==> src/rtl/pwm_duty_controller.sv <==
// Button-driven PWM duty controller: debounced up/down buttons step a target duty,
// which is applied to the PWM generator only at period boundaries.

module pwm_debounce #(
   parameter int DEBOUNCE_CYCLES = 500000
) (
   input  logic clk,
   input  logic rst,
   input  logic btn,
   output logic press
);

   localparam int CW = $clog2(DEBOUNCE_CYCLES);
   localparam logic [CW-1:0] CNT_LAST = CW'(DEBOUNCE_CYCLES - 1);

   typedef enum logic [2:0] {IDLE, FILTER, PRESSED, HOLD, RELEASE} state_t;

   state_t        state, state_next;
   logic [CW-1:0] cnt, cnt_next;
   logic          sync_a, sync_x;

   always_ff @(posedge clk) begin
      if (rst) begin
         sync_a <= 1'b0;
         sync_x <= 1'b0;
         state  <= IDLE;
         cnt    <= '0;
      end else begin
         sync_a <= btn;
         sync_x <= sync_a;
         state  <= state_next;
         cnt    <= cnt_next;
      end
   end

   // Press and release must each hold steady for the full filter window;
   // a glitch in either phase drops back to the previous stable state.
   always_comb begin
      state_next = state;
      cnt_next   = cnt;
      press      = 1'b0;
      case (state)
         IDLE: begin
            if (sync_x) begin
               state_next = FILTER;
               cnt_next   = '0;
            end
         end
         FILTER: begin
            if (!sync_x)
               state_next = IDLE;
            else if (cnt == CNT_LAST)
               state_next = PRESSED;
            else
               cnt_next = cnt + 1'b1;
         end
         PRESSED: begin
            press      = 1'b1;
            state_next = HOLD;
         end
         HOLD: begin
            if (!sync_x) begin
               state_next = RELEASE;
               cnt_next   = '0;
            end
         end
         RELEASE: begin
            if (sync_x)
               state_next = HOLD;
            else if (cnt == CNT_LAST)
               state_next = IDLE;
            else
               cnt_next = cnt + 1'b1;
         end
         default: state_next = IDLE;
      endcase
   end

endmodule

module pwm_duty_controller #(
   parameter int PWM_PERIOD      = 100,
   parameter int STEP            = 10,
   parameter int DUTY_RESET      = 50,
   parameter int DEBOUNCE_CYCLES = 500000,
   parameter int DW              = $clog2(PWM_PERIOD + 1)
) (
   input  logic          clk,
   input  logic          rst,
   input  logic          btn_up,
   input  logic          btn_down,
   output logic          pwm_out,
   output logic [DW-1:0] duty_active,
   output logic [DW-1:0] duty_target,
   output logic          at_max,
   output logic          at_min
);

   localparam logic [DW:0]   PERIOD_W = (DW+1)'(PWM_PERIOD);
   localparam logic [DW:0]   STEP_W   = (DW+1)'(STEP);
   localparam logic [DW-1:0] PERIOD_D = DW'(PWM_PERIOD);
   localparam logic [DW-1:0] RESET_D  = DW'(DUTY_RESET);
   localparam logic [DW-1:0] CNT_LAST = DW'(PWM_PERIOD - 1);

   logic          up_pulse, down_pulse;
   logic [DW-1:0] pwm_cnt;
   logic [DW:0]   sum, diff;
   logic [DW-1:0] target_next;

   pwm_debounce #(.DEBOUNCE_CYCLES(DEBOUNCE_CYCLES)) u_deb_up (
      .clk   (clk),
      .rst   (rst),
      .btn   (btn_up),
      .press (up_pulse)
   );

   pwm_debounce #(.DEBOUNCE_CYCLES(DEBOUNCE_CYCLES)) u_deb_down (
      .clk   (clk),
      .rst   (rst),
      .btn   (btn_down),
      .press (down_pulse)
   );

   // One extra bit keeps the saturating add/subtract free of wrap-around;
   // diff's top bit is the borrow out of the subtraction.
   always_comb begin
      sum         = {1'b0, duty_target} + STEP_W;
      diff        = {1'b0, duty_target} - STEP_W;
      target_next = duty_target;
      if (up_pulse && !down_pulse)
         target_next = (sum > PERIOD_W) ? PERIOD_D : sum[DW-1:0];
      else if (down_pulse && !up_pulse)
         target_next = diff[DW] ? '0 : diff[DW-1:0];
   end

   always_ff @(posedge clk) begin
      if (rst) begin
         pwm_cnt     <= '0;
         pwm_out     <= 1'b0;
         duty_active <= RESET_D;
         duty_target <= RESET_D;
      end else begin
         duty_target <= target_next;
         pwm_out     <= (pwm_cnt < duty_active);
         if (pwm_cnt == CNT_LAST) begin
            pwm_cnt     <= '0;
            duty_active <= duty_target;
         end else begin
            pwm_cnt <= pwm_cnt + 1'b1;
         end
      end
   end

   assign at_max = (duty_target == PERIOD_D);
   assign at_min = (duty_target == '0);

endmodule

==> config.mk <==
export PLATFORM = asap7
export DESIGN_NAME = pwm_duty_controller
export DESIGN_NICKNAME = d
export VERILOG_FILES = /design/src/rtl/pwm_duty_controller.sv
export SDC_FILE = /design/constraint.sdc
export NUM_CORES = 1
export LEC_CHECK = 0
export BUFFER_PORTS_ARGS = -buffer_cell BUFx3_ASAP7_75t_R
export CORE_MARGIN = 1
export CORE_UTILIZATION = 30
export CORNER = BC
export CTS_CLUSTER_DIAMETER = 15
export DETAILED_ROUTE_END_ITERATION = 6
export PLACE_DENSITY_LB_ADDON = 0.08
export SKIP_LAST_GASP = 1
export SLEW_MARGIN = 30
export SYNTH_ARGS = -nofsm -noshare
export SYNTH_HDL_FRONTEND = slang
export SYNTH_HIERARCHICAL = 1
export SYNTH_MINIMUM_KEEP_SIZE = 0
export SYNTH_SLANG_ARGS = --single-unit
==> constraint.sdc <==
# times in ps, capacitances in fF
create_clock -name clk -period 200 [get_ports clk]
set_input_delay 10 -clock clk [delete_from_list [all_inputs] [get_ports clk]]
set_output_delay 10 -clock clk [all_outputs]
set_load 2 [all_outputs]
==> asap7_excerpts/config.mk <==
# Some lines of asap7/config.mk
# A value set with ?= is a default, which the design's own settings replace.
export DONT_USE_CELLS          = *x1p*_ASAP7* *xp*_ASAP7*
export DONT_USE_CELLS          += SDF* ICG*
export PLACE_DENSITY ?= 0.60
export MIN_ROUTING_LAYER       ?= M2
export MIN_CLK_ROUTING_LAYER   ?= M4
export MAX_ROUTING_LAYER       ?= M7
==> asap7_excerpts/tech.lef <==
# Some lines of asap7/lef/asap7_tech_1x_201209.lef
LAYER M1
  TYPE ROUTING ;
  DIRECTION VERTICAL ;
  PITCH 0.036 ;
  WIDTH 0.018 ;
END M1
LAYER M2
  TYPE ROUTING ;
  DIRECTION HORIZONTAL ;
  WIDTH 0.018 ;
  PITCH 0.045 0.036 ;
END M2
LAYER M3
  TYPE ROUTING ;
  DIRECTION VERTICAL ;
  PITCH 0.036 ;
  WIDTH 0.018 ;
END M3
LAYER M4
  TYPE ROUTING ;
  DIRECTION HORIZONTAL ;
  PITCH 0.048 ;
  WIDTH 0.024 ;
END M4
LAYER M5
  TYPE ROUTING ;
  DIRECTION VERTICAL ;
  PITCH 0.048 ;
  WIDTH 0.024 ;
END M5
LAYER M6
  TYPE ROUTING ;
  DIRECTION HORIZONTAL ;
  PITCH 0.064 ;
  WIDTH 0.032 ;
END M6
LAYER M7
  TYPE ROUTING ;
  DIRECTION VERTICAL ;
  PITCH 0.064 ;
  WIDTH 0.032 ;
  TYPE ROUTING ;
  DIRECTION VERTICAL ;
END M7
# Some lines of asap7/lef/asap7sc7p5t_28_R_1x_220121a.lef
SITE asap7sc7p5t
  CLASS CORE ;
  SIZE 0.054 BY 0.270 ;
END asap7sc7p5t
==> asap7_excerpts/setRC.tcl <==
# Some lines of asap7/setRC.tcl
# kohm/um and fF/um, for estimates until the routed wires are extracted.
set_layer_rc -layer M2 -resistance 4.62311E-02 -capacitance 1.84542E-01
set_layer_rc -layer M3 -resistance 3.63251E-02 -capacitance 1.53955E-01
set_layer_rc -layer M4 -resistance 2.03083E-02 -capacitance 1.89434E-01
set_layer_rc -layer M5 -resistance 1.93005E-02 -capacitance 1.71593E-01
set_layer_rc -layer M6 -resistance 1.18619E-02 -capacitance 1.76146E-01
set_layer_rc -layer M7 -resistance 1.25311E-02 -capacitance 1.47030E-01
set_wire_rc -signal -resistance 3.23151E-02 -capacitance 1.73323E-01
set_wire_rc -clock -resistance 5.13971E-02 -capacitance 1.44549E-01
==> asap7_excerpts/cells.lib <==
/* An excerpt, not the whole library; the values are those that the flow read. Cells: for some kinds
   of gate, the type with the most total area after synthesis of run 1. It also covers part of the
   worst setup path after layout of run 1. Delay tables are given for some arcs of that path. All
   files have the units and conditions of the first. Other cells, attributes and tables are omitted.
   */
/* asap7/lib/NLDM/asap7sc7p5t_AO_RVT_FF_nldm_211120.lib.gz */
library (asap7sc7p5t_AO_RVT_FF_nldm_211120) {
  delay_model : table_lookup;
  capacitive_load_unit (1,ff);
  leakage_power_unit : "1pW";
  time_unit : "1ps";
  voltage_unit : "1V";
  input_threshold_pct_fall : 50;
  input_threshold_pct_rise : 50;
  nom_temperature : 0;
  nom_voltage : 0.77;
  output_threshold_pct_fall : 50;
  output_threshold_pct_rise : 50;
  slew_lower_threshold_pct_fall : 10;
  slew_lower_threshold_pct_rise : 10;
  slew_upper_threshold_pct_fall : 90;
  slew_upper_threshold_pct_rise : 90;
  operating_conditions (PVT_0P77V_0C) {
    process : 1;
    temperature : 0;
    voltage : 0.77;
  }
  lu_table_template (delay_template_7x7_x1) {
    variable_1 : input_net_transition;
    variable_2 : total_output_net_capacitance;
  }
  cell (AO21x1_ASAP7_75t_R) {
    area : 0.08748;
    leakage_power () {
      value : 82.0151;
    }
    pin (Y) {
      direction : output;
      function : "(A1 * A2) + (B)";
    }
    pin (A1) {
      direction : input;
      capacitance : 0.620008;
      rise_capacitance : 0.620008;
      fall_capacitance : 0.611597;
    }
    pin (A2) {
      direction : input;
      capacitance : 0.634173;
      rise_capacitance : 0.634173;
      fall_capacitance : 0.634001;
    }
    pin (B) {
      direction : input;
      capacitance : 0.634463;
      rise_capacitance : 0.626818;
      fall_capacitance : 0.634463;
    }
  }
  cell (AOI21x1_ASAP7_75t_R) {
    area : 0.11664;
    pin (Y) {
      direction : output;
      function : "(!A1 * !B) + (!A2 * !B)";
      timing () {
        related_pin : "A2";
        timing_sense : negative_unate;
        timing_type : combinational;
        cell_rise (delay_template_7x7_x1) {
          index_1 ("5, 10, 20, 40, 80, 160, 320");
          index_2 ("0.36, 0.72, 1.44, 2.88, 5.76, 11.52, 23.04");
          values ( \
            "6.61904, 7.57595, 9.43794, 13.1391, 20.4504, 35.0378, 64.2007", \
            "7.76555, 8.77546, 10.6628, 14.3608, 21.6687, 36.3202, 65.4578", \
            "9.39493, 10.5845, 12.7651, 16.7629, 24.143, 38.7732, 67.8957", \
            "11.7534, 13.1869, 15.8286, 20.4805, 28.7235, 43.594, 72.5818", \
            "15.2158, 17.0023, 20.3459, 26.1667, 36.0269, 52.7429, 82.5106", \
            "20.6427, 22.9044, 27.1395, 34.3163, 46.5634, 66.3428, 100.886", \
            "29.273, 32.1719, 37.6842, 47.0505, 62.379, 87.3435, 128.041" \
          );
        }
      }
    }
    pin (A1) {
      direction : input;
      capacitance : 1.23979;
      rise_capacitance : 1.22328;
      fall_capacitance : 1.23979;
    }
    pin (A2) {
      direction : input;
      capacitance : 1.08977;
      rise_capacitance : 1.08884;
      fall_capacitance : 1.08977;
    }
    pin (B) {
      direction : input;
      capacitance : 1.24162;
      rise_capacitance : 1.24162;
      fall_capacitance : 1.23913;
    }
  }
}
/* asap7/lib/NLDM/asap7sc7p5t_INVBUF_RVT_FF_nldm_220122.lib.gz */
library (asap7sc7p5t_INVBUF_RVT_FF_nldm_211120) {
  cell (INVx1_ASAP7_75t_R) {
    area : 0.04374;
    leakage_power () {
      value : 32.6162;
    }
    pin (Y) {
      direction : output;
      function : "!A";
    }
    pin (A) {
      direction : input;
      capacitance : 0.683716;
      rise_capacitance : 0.683678;
      fall_capacitance : 0.683716;
    }
  }
}
/* asap7/lib/NLDM/asap7sc7p5t_SIMPLE_RVT_FF_nldm_211120.lib.gz */
library (asap7sc7p5t_SIMPLE_RVT_FF_nldm_250407) {
  lu_table_template (delay_template_7x7) {
    variable_1 : input_net_transition;
    variable_2 : total_output_net_capacitance;
  }
  cell (OR4x1_ASAP7_75t_R) {
    area : 0.10206;
    cell_leakage_power : 68.2901;
    leakage_power () {
      value : 68.2901;
    }
    pin (Y) {
      direction : output;
      function : "(A) + (B) + (C) + (D)";
    }
    pin (A) {
      direction : input;
      capacitance : 0.65693;
      rise_capacitance : 0.65693;
      fall_capacitance : 0.65538;
    }
    pin (B) {
      direction : input;
      capacitance : 0.613645;
      rise_capacitance : 0.602144;
      fall_capacitance : 0.613645;
    }
    pin (C) {
      direction : input;
      capacitance : 0.612334;
      rise_capacitance : 0.599666;
      fall_capacitance : 0.612334;
    }
    pin (D) {
      direction : input;
      capacitance : 0.630443;
      rise_capacitance : 0.61667;
      fall_capacitance : 0.630443;
    }
  }
  cell (OR5x1_ASAP7_75t_R) {
    area : 0.11664;
    pin (Y) {
      direction : output;
      function : "(A) + (B) + (C) + (D) + (E)";
      timing () {
        related_pin : "A";
        timing_sense : positive_unate;
        timing_type : combinational;
        cell_fall (delay_template_7x7) {
          index_1 ("5, 10, 20, 40, 80, 160, 320");
          index_2 ("0.72, 1.44, 2.88, 5.76, 11.52, 23.04, 46.08");
          values ( \
            "24.8194, 27.9999, 33.1568, 41.6579, 56.3827, 83.6684, 137.092", \
            "25.8202, 29.002, 34.1527, 42.6577, 57.3906, 84.6676, 138.089", \
            "28.3299, 31.511, 36.6507, 45.1517, 59.8698, 87.1713, 140.596", \
            "33.325, 36.5633, 41.723, 50.2192, 64.9971, 92.2677, 145.692", \
            "40.8286, 43.9722, 49.1674, 57.8134, 72.8704, 100.342, 153.745", \
            "52.126, 55.4229, 60.6812, 69.2225, 84.1494, 111.89, 165.642", \
            "69.5679, 73.1669, 78.7508, 87.554, 102.501, 129.991, 183.79" \
          );
        }
      }
    }
    pin (A) {
      direction : input;
      capacitance : 0.56734;
      rise_capacitance : 0.56734;
      fall_capacitance : 0.565436;
    }
    pin (B) {
      direction : input;
      capacitance : 0.522478;
      rise_capacitance : 0.511084;
      fall_capacitance : 0.522478;
    }
    pin (C) {
      direction : input;
      capacitance : 0.520474;
      rise_capacitance : 0.508527;
      fall_capacitance : 0.520474;
    }
    pin (D) {
      direction : input;
      capacitance : 0.52088;
      rise_capacitance : 0.508005;
      fall_capacitance : 0.52088;
    }
    pin (E) {
      direction : input;
      capacitance : 0.561649;
      rise_capacitance : 0.547954;
      fall_capacitance : 0.561649;
    }
  }
}
/* asap7/lib/NLDM/asap7sc7p5t_SEQ_RVT_FF_nldm_220123.lib */
library (asap7sc7p5t_SEQ_RVT_FF_nldm_220123) {
  lu_table_template (delay_template_7x7) {
    variable_1 : input_net_transition;
    variable_2 : total_output_net_capacitance;
  }
  cell (DFFHQNx1_ASAP7_75t_R) {
    area : 0.2916;
    leakage_power () {
      value : 150.698;
    }
    pin (QN) {
      direction : output;
      function : "IQN";
      timing () {
        related_pin : "CLK";
        timing_sense : non_unate;
        timing_type : rising_edge;
        cell_fall (delay_template_7x7) {
          index_1 ("5, 10, 20, 40, 80, 160, 320");
          index_2 ("0.72, 1.44, 2.88, 5.76, 11.52, 23.04, 46.08");
          values ( \
            "32.221, 35.789, 41.5655, 50.4255, 65.2031, 92.4605, 145.878", \
            "33.746, 37.3171, 43.095, 51.954, 66.7169, 93.9906, 147.409", \
            "36.461, 40.0331, 45.8049, 54.6668, 69.46, 96.7046, 150.123", \
            "40.3932, 43.9543, 49.7248, 58.5865, 73.3693, 100.627, 154.045", \
            "45.564, 49.1282, 54.8955, 63.7651, 78.5317, 105.809, 159.231", \
            "52.3004, 55.8437, 61.6145, 70.4879, 85.2735, 112.537, 165.966", \
            "60.604, 64.1543, 69.9242, 78.7897, 93.5819, 120.861, 174.31" \
          );
        }
      }
    }
    pin (CLK) {
      direction : input;
      capacitance : 0.52201;
      rise_capacitance : 0.517449;
      fall_capacitance : 0.52201;
    }
    pin (D) {
      direction : input;
      capacitance : 0.62135;
      rise_capacitance : 0.62135;
      fall_capacitance : 0.619256;
    }
    ff (IQN,IQNN) {
      clocked_on : "CLK";
      next_state : "!D";
    }
  }
}
## Yosys cells after proc, flatten, opt, wreduce, memory -nomap -nowiden

Cells that the tools add are included.

- Input bits: 4
- Output and inout port bits: 17
- Logic and storage cells: 90
- Register bits: 70

- Magnitude comparators: 2
- Muxes and demuxes: 32
- Add/subtract/negate cells: 5
- Reduce and logical (&&, ||, !) cells: 15
- Eq/ne operators: 24

Operator list:

| cell | count |
|---|---|
| $mux 19 | 10 |
| $pmux 19 s4 | 2 |
| $add 19x1->19 const B | 2 |
| $eq 19x19->1 const B | 2 |
| $mux 3 | 12 |
| $pmux 3 s5 | 2 |
| $mux 7 | 4 |
| $eq 7x7->1 const B | 2 |
| $eq 3x2->1 const B | 4 |
| $reduce_and 5->1 | 2 |
| $add 7x4->8 const B | 1 |
| $gt 8x7->1 const B | 1 |
| $ne 2x1->1 const B | 4 |
| $ne 2x2->1 const B | 4 |
| $reduce_and 4->1 | 2 |
| $reduce_bool 4->1 | 2 |
| $sub 7x4->8 const B | 1 |
| $add 7x1->7 const B | 1 |
| $logic_not 7->1 | 1 |
| $lt 7x7->1 | 1 |
| $eq 3x1->1 const B | 2 |
| $eq 3x3->1 const B | 2 |
| $logic_not 3->1 | 2 |
| $ne 3x1->1 const B | 2 |
| 6 further kinds | 10 |

## Logic depth before layout (Yosys ltp)

Gate-level depths: netlist of run 1.

- Depth after elaboration: 6
- Depth in mapped cells: 9
- Gate-level depth less buffers: 8

## Cells and area by module

Netlist of run 1, hierarchy kept.

By module, submodules not included:

| module | sequential area each (um^2) | times used | cells an instance | area each (um^2) |
|---|---|---|---|---|
| pwm_debounce | 6.998 | 2 | 165 | 19.873 |
| pwm_duty_controller | 5.832 | 1 | 145 | 17.773 |

## Worst setup path after synthesis of run 1

No wires, ideal clock.

- Path kind: register to register
- Start: reg u_deb_down.cnt[0]
- End: reg u_deb_down.cnt[13]
- Buffers on the path: 2
- Arrival time: 216.2 ps
- Clock period less this slack: 231.6 ps
- Data required time: 184.6 ps
- Cell stages (with the launch flop): 9
- Setup slack: -31.6 ps
- Library setup time: 15.4 ps
- Cell sequence: DFFHQNx1 BUFx6f OR5x1 OR3x1 OR4x1 NAND2x2 BUFx4f AO21x1 AO32x1

- Longest elaborated chain between the ends: 4
- Elaborated cells on any way between the ends: 6
- Classes of those cells: add/sub (1); eq/ne (1); mux (4)

RTL lines:

| what | RTL line | RTL |
|---|---|---|
| from (decl) | 19 | `logic [CW-1:0] cnt, cnt_next;` |
| from (signal assigned) | 32 | `cnt <= cnt_next;` |
| $add 19x1->19 / $eq 19x19->1 (equally long branches) | -- |  |
| $mux 19 * | 52, 70 |  |
| $mux 19, on equally long branches | 68, 50 |  |
| $pmux 19 s4 * | 42 | `case (state)` |

Mark *: on every way between the ends. The rest lies on a longest branch, timed or not. The select of a mux whose other input is x is not followed.
A chain may end at the register's enable or synchronous reset.

## Worst setup path in the final report of run 1

- Start: reg u_deb_up.cnt[0]
- End: reg u_deb_up.cnt[15]

- Longest elaborated chain between the ends: 4
- Elaborated cells on any way between the ends: 6
- Classes of those cells: add/sub (1); eq/ne (1); mux (4)

RTL lines:

| what | RTL line |
|---|---|
| from (decl) | 19 |
| from (signal assigned) | 32 |
| $add 19x1->19 / $eq 19x19->1 (equally long branches) | -- |
| $mux 19 * | 52, 70 |
| $mux 19, on equally long branches | 68, 50 |
| $pmux 19 s4 * | 42 |

Marked as above.

## The excerpt's cells in the synthesized netlist of run 1

Cells by type:

| library cell | count | area of all instances (um^2) |
|---|---|---|
| DFFHQNx1 | 68 | 19.829 |
| AO21x1 | 39 | 3.412 |
| INVx1 | 70 | 3.062 |
| OR4x1 | 28 | 2.858 |
| OR5x1 | 10 | 1.166 |
| AOI21x1 | 8 | 0.933 |
| types not in the excerpt (31) | 252 | 26.259 |
| all cells | 475 | 57.518 |

## Worst setup path after layout of run 1, arc by arc

With extracted wires. A load is pins plus wire; the timer also models wire resistance, so a delay can differ from the table's value at that load.

- Path kind: register to register
- Launch clock arrival: 46.8 ps

Arcs:

| library cell | pins | transitions | wire delay to the input (ps) | input transition (ps) | fanout | load (fF) | cell delay (ps) | output arrival (ps) |
|---|---|---|---|---|---|---|---|---|
| DFFHQNx1 | CLK->QN | rise->fall | 0.0 | 17.4 | 3 | 2.03 | 41.7 | 88.5 |
| OR4x1 | C->Y | fall->fall | 0.1 | 20.8 | 4 | 2.93 | 35.4 | 124.0 |
| OR4x1 | A->Y | fall->fall | 0.3 | 21.6 | 4 | 3.29 | 34.4 | 158.6 |
| OR5x1 | A->Y | fall->fall | 0.3 | 23.6 | 5 | 4.08 | 40.7 | 199.7 |
| BUFx3 | A->Y | fall->fall | 0.8 | 30.3 | 2 | 1.98 | 19.8 | 220.3 |
| OR4x1 | A->Y | fall->fall | 0.1 | 7.6 | 1 | 1.28 | 24.4 | 244.8 |
| AOI21x1 | A2->Y | fall->rise | 0.1 | 12.9 | 1 | 0.69 | 9.2 | 254.2 |

- Arrival time: 254.2 ps
- Data required time: 237.4 ps
- Setup slack: -16.9 ps

==> results of run 1 <==
[flip-flops by register name, summed over array words and instances (netlist names)]
register and cells:
duty_target 6, u_deb_down/cnt 19, pwm_out 1, u_deb_down/sync_x 1, pwm_cnt 7, u_deb_down/sync_a 1
u_deb_up/sync_x 1, u_deb_up/state 3, duty_active 6, u_deb_up/cnt 19, u_deb_down/state 3, u_deb_up/sync_a 1
[cell type report]
cell class / count / area [um^2]
flip-flops and latches: 68 / 19.8
well taps: 100 / 2.92
repair buffers: 119 / 11.0
clock inverters: 3 / 0.219
multi-input cells: 306 / 32.1
inverters: 71 / 3.13
tie cells: 2 / 0.0875
clock buffers: 13 / 2.26
fillers: 973 / 114
[report_power, final]
group	internal [mW]	leakage (nW)	total (mW)	switching, mW
combinational	0.0673	41.6	0.132	0.0650
clock	0.314	2.20	0.519	0.204
sequential	0.520	11.0	0.531	0.0101
[through the flow]
step / utilization (%) / TNS [ps] / total power [mW]
6_report: 38.5 / -440 / 1.18
5_1_grt: 38.5 / -677 / 1.21
4_1_cts: 38.2 / -528 / 1.19
3_5_place_dp: 36.0 / -667 / 0.672
3_3_place_gp: 36.0 / -629 / 0.672
2_1_floorplan: - / -736 / 0.651
[cell usage in the layout (no fill, tap or decap), types with 16 or more instances in the layout]
cell type / Yosys / routed
AO21x1: 39 / 39
OA21x2: 18 / 18
OA211x2: 18 / 18
DFFHQNx1: 68 / 67
AND3x1: 23 / 20
OR4x1: 28 / 27
NAND2x1: 16 / 16
OAI21x1: 24 / 24
INVx1: 70 / 69
BUFx3: 5 / 97
OR3x1: 32 / 30
[timing repair]
item | in CTS | in global routing
gates cloned | 1 | 0
resized for setup | 15 | 6
hold buffers | 9 | 0
pin swaps | 34 | 12
endpoints found under the hold margin | 11 | 0
setup endpoints to repair | 42 | 43
setup buffers | 5 | 4
[metal layers]
metal / vias up / share of wire (%) / GRT usage [%]
M5: 0 / 1.8 / 1.39
M2: 2462 / 44 / 13.8
M1: 1888 / - / -
M4: 26 / 4.4 / 2.04
M7: - / 0 / 0
M6: 0 / 0 / 0
M3: 135 / 50 / 11.9
[path summary, 6_finish.rpt]
check | start | end | slack [ps] | depth (start not counted)
worst max-delay path | u_deb_up/cnt[0] | u_deb_up/cnt[15] | -17 | 6
worst min-delay path | btn_down | u_deb_down/sync_a | 8 | 5
worst max register to register | u_deb_up/cnt[0] | u_deb_up/cnt[15] | -17 | 6
worst min register to register | u_deb_up/sync_a | u_deb_up/sync_x | 33 | 1
[kinds of logic (layout without fill, tap and decap cells)]
group                    Yosys count  count (layout)
AO/OA/AOI/OAI                    136             136
XOR/XNOR                           9               9
adder cells (fa/ha/maj)            2               2
buffers and inverters            100             206
flip-flops                        68              68
other                              1               2
AND/OR/NAND/NOR                  159             159
[tightest hold or removal path, delay by kind of cell]
kind                   cells  cell delay [ps]
buffers and inverters      4               45
and+or+nand+nor            1               12
==> results.sh, run 1 <==
export IMPL_max_freq_mhz=4610
export IMPL_drc_errors=0
export IMPL_postPlaceCellArea_um2=66.8
export IMPL_place_ws_ps=-26.8
export IMPL_htreeDepth=3
export IMPL_netlist_top_cell_by_area="DFFHQNx1"
export IMPL_syn_avg_cell_area_um2=0.121
export IMPL_io_pins=21
export IMPL_synthFlopType="DFFHQNx1"
export IMPL_cp_top_family="simple AND/OR/NAND/NOR gates"
export IMPL_wl_m4_um=53
export IMPL_crit_top_cell="OR4x1"
export IMPL_outcome="finished, violations left"
export IMPL_finalCritPeriodShare_pct=108
export IMPL_die_w_um=15.8
export IMPL_dp_hpwl_um=875
export IMPL_grt_usage_pct=5.99
export IMPL_fin_crit_ps=217
export IMPL_cp_cell_sequence="OR4x1 -> OR4x1 -> OR5x1 -> BUFx3 -> OR4x1 -> AOI21x1"
export IMPL_gp_congestion=0.540
export IMPL_path_clk_slew_ps=18
export IMPL_synthSimpleGateAreaFrac_pct=26.2
export IMPL_cts_num_sinks=68
export IMPL_hold_ws_ps=7.79
export IMPL_finalMaxSlewViolations=0
export IMPL_io_buffers=18
export IMPL_yosys_warnings=34
export IMPL_cts_buffers=9
export IMPL_ys_top_cells_by_count="INVx1, DFFHQNx1, AO21x1"
export IMPL_p_per_area_nw_per_um2=16500
export IMPL_insertion_delay_ps=47
export IMPL_maxCapViolations=0
export IMPL_overflow=0
export IMPL_first_pass_iters=3
export IMPL_worstPathRequired_ps=237
export IMPL_synth_compound_gate_area_share_pct=26.2
export IMPL_violations="setup timing"
export IMPL_worstPathMaxFanout=5
export IMPL_arrival_ps=254
export IMPL_synth_distinct_cells=37
export IMPL_ys_ff_latch=68
export IMPL_syn_instance_count=475
export IMPL_crit_buf_inv=1
export IMPL_drt_antenna_violating_nets=0
export IMPL_drt_wl_total_mm=1.19
export IMPL_drive_above_1_share_pct=39.5
export IMPL_rsz0062_at_grt="true"
export IMPL_setup_viol=38
export IMPL_skew_ps=2.43
export IMPL_place_inst=647
export IMPL_ys_async_sr_fraction_pct=0
export IMPL_netlist_area_um2=57.5
export IMPL_synth_most_common_cell="INVx1"
export IMPL_wl_per_cell_um=1.75
export IMPL_vias=4511
export IMPL_diodes=0
export IMPL_grt_pass1_vias=4168
export IMPL_nets=581
export IMPL_synthAdderAreaFrac_pct=0.456
export IMPL_core_area_um2=186
export IMPL_via_per_inst=6.61
export IMPL_leakage_nw=54.7
export IMPL_finalHoldViolCount=0
export IMPL_slowest_stage="DFFHQNx1"
export IMPL_grt_max_degree=22
export IMPL_finalNonFillerCells=682
export IMPL_synth_top_cells_by_area="DFFHQNx1, AO21x1, INVx1"
export IMPL_path_class="reg -> reg"
export IMPL_placementRows=50
export IMPL_slowest_delay_ps=42
export IMPL_synth_comb_area_leader="simple AND/OR/NAND/NOR gates"
export IMPL_cts_root_buf="BUFx4"
export IMPL_design_area_um2=71.6
export IMPL_cp_end_kind="register"
export IMPL_min_path_type="in -> reg"
export IMPL_ir_worst_vdd_mv=4.83
export IMPL_critPathLaunchType="register"
export IMPL_syn2layout_area_growth_pct=24.5
export IMPL_setup_slack_ps=-16.9
export IMPL_initial_core_util_pct=30.9
export IMPL_synth_seq_area_share_pct=34.5
export IMPL_die_area_um2=251
export IMPL_route_m3_wl_um=594
export IMPL_max_slew_margin_pct=80.4
export IMPL_die_h_um=15.8
export IMPL_cts_buffer_depth=2
export IMPL_m2Wirelength_um=523
export IMPL_cts_tree="built"
export IMPL_drtIter0Drc=102
export IMPL_grt_pass1_wl_mm=1.95
export IMPL_worstMarginPinSlew_ps=62.6
export IMPL_synth_xor_area_share_pct=2.51
export IMPL_synth_top_area_share_pct=34.5
Power figures use the tool's default switching activity.
==> run 2, diff against run 1 <==
--- a/config.mk
+++ b/config.mk
@@ -6,8 +6,10 @@
 export NUM_CORES = 1
 export LEC_CHECK = 0
 export BUFFER_PORTS_ARGS = -buffer_cell BUFx3_ASAP7_75t_R
+export CELL_PAD_IN_SITES_DETAIL_PLACEMENT = 0
+export CELL_PAD_IN_SITES_GLOBAL_PLACEMENT = 2
 export CORE_MARGIN = 1
-export CORE_UTILIZATION = 30
+export CORE_UTILIZATION = 25
 export CORNER = BC
 export CTS_CLUSTER_DIAMETER = 15
 export DETAILED_ROUTE_END_ITERATION = 6
==> run 2 against run 1 <==
- the flow still finishes with violations (setup timing)
- design area grew 0.65%
- critical path depth increased by 1
- highest routed layer unchanged
- clock skew grew 1.1 ps
- combinational power is 4% higher
- largest power group unchanged
- worst setup slack got worse by 2.8 ps
- via count increased by 1.7%
- cell count is 2.9% higher
- utilization fell by 6.4 points
- hold slack got worse by 0.12 ps
- die area is 17% higher
- sequential power about the same
- wire length up 9.8%
==> results.sh, run 2 (synthesis gave the netlist of run 1 again) <==
export IMPL_cts_num_sinks=68
export IMPL_worstPathRequired_ps=240
export IMPL_design_area_um2=72.1
export IMPL_critPathLaunchType="register"
export IMPL_die_w_um=17.2
export IMPL_path_class="reg -> reg"
export IMPL_drt_wl_total_mm=1.31
export IMPL_fin_crit_ps=220
export IMPL_gp_congestion=0.542
export IMPL_cts_tree="built"
export IMPL_htreeDepth=3
export IMPL_grt_pass1_wl_mm=2.11
export IMPL_cp_end_kind="register"
export IMPL_gr_usage_m4_pct=1.81
export IMPL_grt_usage_pct=5.55
export IMPL_core_area_um2=225
export IMPL_grt_max_degree=21
export IMPL_cts_buffers=9
export IMPL_insertion_delay_ps=48
export IMPL_cts_root_buf="BUFx4"
export IMPL_postPlaceCellArea_um2=67.8
export IMPL_max_freq_mhz=4550
export IMPL_via_per_inst=6.54
export IMPL_grt_pass1_vias=4389
export IMPL_arrival_ps=259
export IMPL_maxCapViolations=0
export IMPL_skew_ps=3.54
export IMPL_drtIter0Drc=95
export IMPL_finalHoldViolCount=0
export IMPL_m3_usage_pct=11.2
export IMPL_placementRows=55
export IMPL_io_buffers=18
export IMPL_setup_viol=42
export IMPL_top_regs="u_deb_down/cnt: 19 flops, u_deb_up/cnt: 19 flops, pwm_cnt: 7 flops"
export IMPL_crit_buf_inv=1
export IMPL_drt_antenna_violating_nets=0
export IMPL_setup_slack_ps=-19.6
export IMPL_violations="setup timing"
export IMPL_final_common_cell="BUFx3"
export IMPL_p_per_area_nw_per_um2=14500
export IMPL_initial_core_util_pct=25.6
export IMPL_max_slew_margin_pct=79.5
export IMPL_drive_above_1_share_pct=40.2
export IMPL_use_m2_pct=12.6
export IMPL_first_pass_iters=4
export IMPL_busiest_layer="M2"
export IMPL_finalCritPeriodShare_pct=110
export IMPL_worstMarginPinSlew_ps=65.7
export IMPL_dp_hpwl_um=943
export IMPL_vias=4589
export IMPL_overflow=0
export IMPL_path_clk_slew_ps=19
export IMPL_cts_buffer_depth=2
export IMPL_worstPathMaxFanout=6
export IMPL_nets=591
export IMPL_die_area_um2=295
export IMPL_rsz0062_at_grt="true"
export IMPL_ir_worst_vdd_mv=3.77
export IMPL_leakage_nw=55.6
export IMPL_final_util_pct=32.1
export IMPL_diodes=0
export IMPL_syn2layout_area_growth_pct=25.3
export IMPL_drc_errors=0
export IMPL_cp_cell_sequence="OR5x1 -> OR3x1 -> OR4x2 -> NAND2x2 -> BUFx6f -> AO21x1 -> AO32x1"
export IMPL_die_h_um=17.2
export IMPL_slowest_delay_ps=42
export IMPL_layout_common_cells="BUFx3, INVx1, DFFHQNx1"
export IMPL_min_path_type="in -> reg"
export IMPL_cp_top_family="simple AND/OR/NAND/NOR gates"
export IMPL_wl_per_cell_um=1.87
export IMPL_io_pins=21
export IMPL_slowest_stage="DFFHQNx1"
export IMPL_finalMaxSlewViolations=0
export IMPL_outcome="finished, violations left"
==> run 2: cell types whose count changed in the layout (fill, tap and decap cells not counted), sizes merged <==
cell / previous run / this run
BUF: 132 / 140
INV: 74 / 76
==> run 2: through the flow <==
stage	hold slack, ps	power, mW	instances	TNS (ps)	setup slack (ps)
2_1_floorplan	12.0	0.651	476	-736	-26.8
3_3_place_gp	24.5	0.677	661	-777	-26.0
3_5_place_dp	24.5	0.676	661	-829	-27.8
4_1_cts	5.10	1.06	698	-577	-18.7
5_1_grt	3.54	1.08	702	-843	-25.8
6_report	7.67	1.04	702	-586	-19.6
==> run 2: cell type report <==
class	count	area, um^2
fill	1103	152
multi-input combinational	306	32.0
sequential	68	19.8
timing repair buffer	129	12.1
tap	110	3.21
inverter	71	3.13
clock buffer	11	1.22
clock inverter	5	0.423
tie	2	0.0875
==> run 2: repair_timing <==
item,in CTS,in global routing
hold buffers,9,0
pin swaps,30,13
hold endpoints to repair,12,0
cloned,3,0
resized for setup,16,5
endpoints found under the setup margin,43,44
setup buffers,9,4
==> run 2: per-layer routing <==
metal  wire [um]  share of wire (%)
M2           568                 43
M3           655                 50
M4            58                4.4
M5            27                2.1
M6             0                  0
M7             0                  0
==> run 2: final timing paths <==
path / cells past startpoint / slack, ps / end / start
worst min-delay path: 5 / 8 / u_deb_up/sync_a / btn_up
worst max-delay path: 7 / -20 / u_deb_down/cnt[9] / u_deb_down/cnt[0]
worst min register to register: 1 / 31 / u_deb_down/sync_x / u_deb_down/sync_a
worst max register to register: 7 / -20 / u_deb_down/cnt[9] / u_deb_down/cnt[0]
==> run 2: power by group <==
part	switching [mW]	leakage, nW	internal (mW)
combinational	0.0669	43.4	0.0698
sequential	0.00962	11.0	0.520
clock	0.214	1.27	0.163
total	0.290	55.6	0.753
==> run 2: worst min-delay path, cell delays in order <==
cell,delay [ps]
BUFx2,10
BUFx3,11
BUFx2,12
AND2x2,12
BUFx2,12
==> run 3, diff against run 2 <==
--- a/config.mk
+++ b/config.mk
@@ -5,6 +5,7 @@
 export SDC_FILE = /design/constraint.sdc
 export NUM_CORES = 1
 export LEC_CHECK = 0
+export ABC_AREA = 1
 export BUFFER_PORTS_ARGS = -buffer_cell BUFx3_ASAP7_75t_R
 export CELL_PAD_IN_SITES_DETAIL_PLACEMENT = 0
 export CELL_PAD_IN_SITES_GLOBAL_PLACEMENT = 2
@@ -14,6 +15,7 @@
 export CTS_CLUSTER_DIAMETER = 15
 export DETAILED_ROUTE_END_ITERATION = 6
 export PLACE_DENSITY_LB_ADDON = 0.08
+export REMOVE_ABC_BUFFERS = 1
 export SKIP_LAST_GASP = 1
 export SLEW_MARGIN = 30
 export SYNTH_ARGS = -nofsm -noshare
==> run 3 against run 2 <==
- the run now ends clean
- first-iteration DRC count fell by 22%
- maximum frequency rose by 9.9%
- die area up 27%
- cell count up 21%
- critical path depth increased by 3
- sequential power is essentially flat
- via count is 12% higher
- register-to-register slack gained 20 ps
- design area is 21% higher
- combinational power is 90% higher
- critical endpoint is now u_deb_up/cnt[13]
- largest power group unchanged
- highest routed layer unchanged
==> results.sh, run 3 <==
export IMPL_wl_per_cell_um=1.89
export IMPL_outcome="completed"
export IMPL_cp_end_kind="register"
export IMPL_die_h_um=19.4
export IMPL_ys_top_cells_by_count="NAND2x1, AOI21x1, INVx1"
export IMPL_grt_usage_pct=5.29
export IMPL_placementRows=64
export IMPL_min_path_cells=6
export IMPL_p_int_mw=0.821
export IMPL_cts_buffer_depth=2
export IMPL_io_buffers=18
export IMPL_gp_congestion=0.514
export IMPL_worstPathRequired_ps=236
export IMPL_postPlaceCellArea_um2=82.7
export IMPL_cts_buffers=9
export IMPL_worst_r2r_path_depth=10
export IMPL_max_freq_mhz=5000
export IMPL_switching_share_pct=32.5
export IMPL_rsz0062_at_grt="true"
export IMPL_drive_above_1_share_pct=29.7
export IMPL_fillCellCount=1461
export IMPL_arrival_ps=236
export IMPL_diodes=0
export IMPL_htreeDepth=3
export IMPL_place_inst=813
export IMPL_maxCapViolations=0
export IMPL_drt_antenna_violating_nets=0
export IMPL_top_regs="u_deb_down/cnt: 19 flops, u_deb_up/cnt: 19 flops, pwm_cnt: 7 flops"
export IMPL_cts_root_buf="BUFx4"
export IMPL_setup_viol=0
export IMPL_worstMarginPinSlew_ps=96.3
export IMPL_max_slew_margin_pct=69.9
export IMPL_final_common_cell="NAND2x1"
export IMPL_synthFlopType="DFFHQNx1"
export IMPL_netlist_area_um2=75.5
export IMPL_r2r_setup_slack_ps=0.08
export IMPL_p_per_area_nw_per_um2=13900
export IMPL_ir_worst_vdd_mv=4.65
export IMPL_ys_async_sr_fraction_pct=0
export IMPL_drtIter0Drc=74
export IMPL_dp_hpwl_mm=1.19
export IMPL_design_area_um2=87.2
export IMPL_p_clk_share_pct=34.8
export IMPL_via_per_inst=6.09
export IMPL_synth_most_common_cell="NAND2x1"
export IMPL_synth_distinct_cells=37
export IMPL_synth_top_area_share_pct=26.2
export IMPL_finalNonFillerCells=846
export IMPL_fin_crit_ps=200
export IMPL_finalMaxSlewViolations=0
export IMPL_synth_top_cells_by_area="DFFHQNx1, NAND2x1, AOI21x1"
export IMPL_first_pass_iters=3
export IMPL_worstPathMaxFanout=7
export IMPL_drt_wl_total_mm=1.60
export IMPL_vias=5152
export IMPL_critPathLaunchType="register"
export IMPL_p_switching_mw=0.395
export IMPL_insertion_delay_ps=50
export IMPL_syn2layout_area_growth_pct=15.4
export IMPL_layout_common_cells="NAND2x1, AOI21x1, INVx1"
export IMPL_path_clk_slew_ps=20
export IMPL_grt_max_degree=32
export IMPL_drc_errors=0
export IMPL_yosys_warnings=34
export IMPL_path_class="reg -> reg"
export IMPL_cts_tree="built"
export IMPL_skew_ps=3.75
export IMPL_min_path_type="in -> reg"
export IMPL_overflow=0
export IMPL_seqPwrFrac_pct=43.8
export IMPL_cts_num_sinks=68
export IMPL_grt_pass1_wl_mm=2.53
export IMPL_synth_seq_area_share_pct=26.2
export IMPL_grt_pass1_vias=5030
export IMPL_syn_instance_count=639
export IMPL_finalHoldViolCount=0
export IMPL_comb_power_share_pct=21.4
export IMPL_syn_avg_cell_area_um2=0.118
export IMPL_die_w_um=19.4
export IMPL_finalCritPeriodShare_pct=100
export IMPL_leakage_nw=58.7
export IMPL_final_util_pct=29.1
export IMPL_nets=717
export IMPL_die_area_um2=376
export IMPL_netlist_top_cell_by_area="DFFHQNx1"
export IMPL_ys_ff_latch=68
export IMPL_io_pins=21
export IMPL_initial_core_util_pct=25.2
export IMPL_core_area_um2=300
-- run 3: cell types whose count changed after synthesis, sizes merged, moves of 11 or more --
cell / previous run / this run
NAND2: 19 / 117
AOI21: 8 / 82
NOR2: 10 / 72
AO21: 40 / 13
OR3: 32 / 6
NAND3: 0 / 23
OR4: 28 / 7
INV: 71 / 89
OA211: 18 / 1
AO32: 14 / 0
OAI21: 24 / 38
XOR2: 5 / 17
OR2: 14 / 3
-- run 3: cells by family (layout without fill, tap and decap cells) --
logic type / Yosys count / after routing / synth area share [%]
XOR/XNOR: 17 / 17 / 3.61
AO/OA/AOI/OAI: 151 / 151 / 22.7
AND/OR/NAND/NOR: 283 / 283 / 37.2
other: 1 / 2 / 0.0579
flip-flops: 68 / 68 / 26.2
buffers and inverters: 119 / 197 / 10.2
-- run 3: per-stage QoR --
step	hold slack, ps	setup WS, ps	power, mW	setup TNS, ps
2_1_floorplan	4.73	-85.7	0.691	-2244
3_3_place_gp	22.1	-1.71	0.773	-13.9
3_5_place_dp	22.1	-4.83	0.772	-40.1
4_1_cts	1.20	0.113	1.20	0
5_1_grt	0.442	-7.55	1.26	-151
6_report	3.52	0.0761	1.22	0
-- run 3: final timing paths --
kind / from / endpoint
max: u_deb_up/state[0] / u_deb_up/cnt[13]
min: btn_down / u_deb_down/sync_a
max reg2reg: u_deb_up/state[0] / u_deb_up/cnt[13]
min reg2reg: u_deb_down/sync_a / u_deb_down/sync_x
-- run 3: final cells by class --
cell class              instances  area [um^2]  area share (%)
inverters                      89         4.18            4.80
tie cells                       2       0.0875           0.100
well taps                     128         3.73            4.28
clock buffers                  10         1.36            1.55
multi-input cells             451         48.4            55.5
flip-flops and latches         68         19.9            22.8
clock inverters                 6        0.539           0.619
repair buffers                 92         8.98            10.3
-- run 3: layer usage --
metal	wire [um]	global-route usage (%)
M2	717	12.5
M3	799	10.7
M4	50	1.21
M5	28	1.20
M6	0	0
M7	0	0
-- run 3: worst max-delay path, cell delays in order (launching register included) --
cell and delay [ps]:
DFFHQNx2 56, NAND2x2 18, BUFx3 16, OAI21x1 8, NAND2x1 9, NOR2x1 12, OAI21x1 11, BUFx6f 19
BUFx6f 15, OAI21x1 9, AOI21x1 9
-- run 3: what timing repair did --
action | in CTS | in global routing
pin swaps | 3 | 5
setup buffers | 4 | 1
setup endpoints to repair | 24 | 29
gates cloned | 1 | 3
hold endpoints to repair | 29 | 0
gates resized for setup | 5 | 24
hold buffers | 8 | 0
-- run 3: power groups by stage --
stage / Combinational [mW] / Clock [mW] / Sequential (mW)
after floorplan: 0.139 / 0 / 0.552
after global placement: 0.220 / 0 / 0.552
after detailed placement: 0.220 / 0 / 0.552
after CTS: 0.231 / 0.439 / 0.533
after global routing: 0.275 / 0.456 / 0.533
final: 0.260 / 0.423 / 0.533
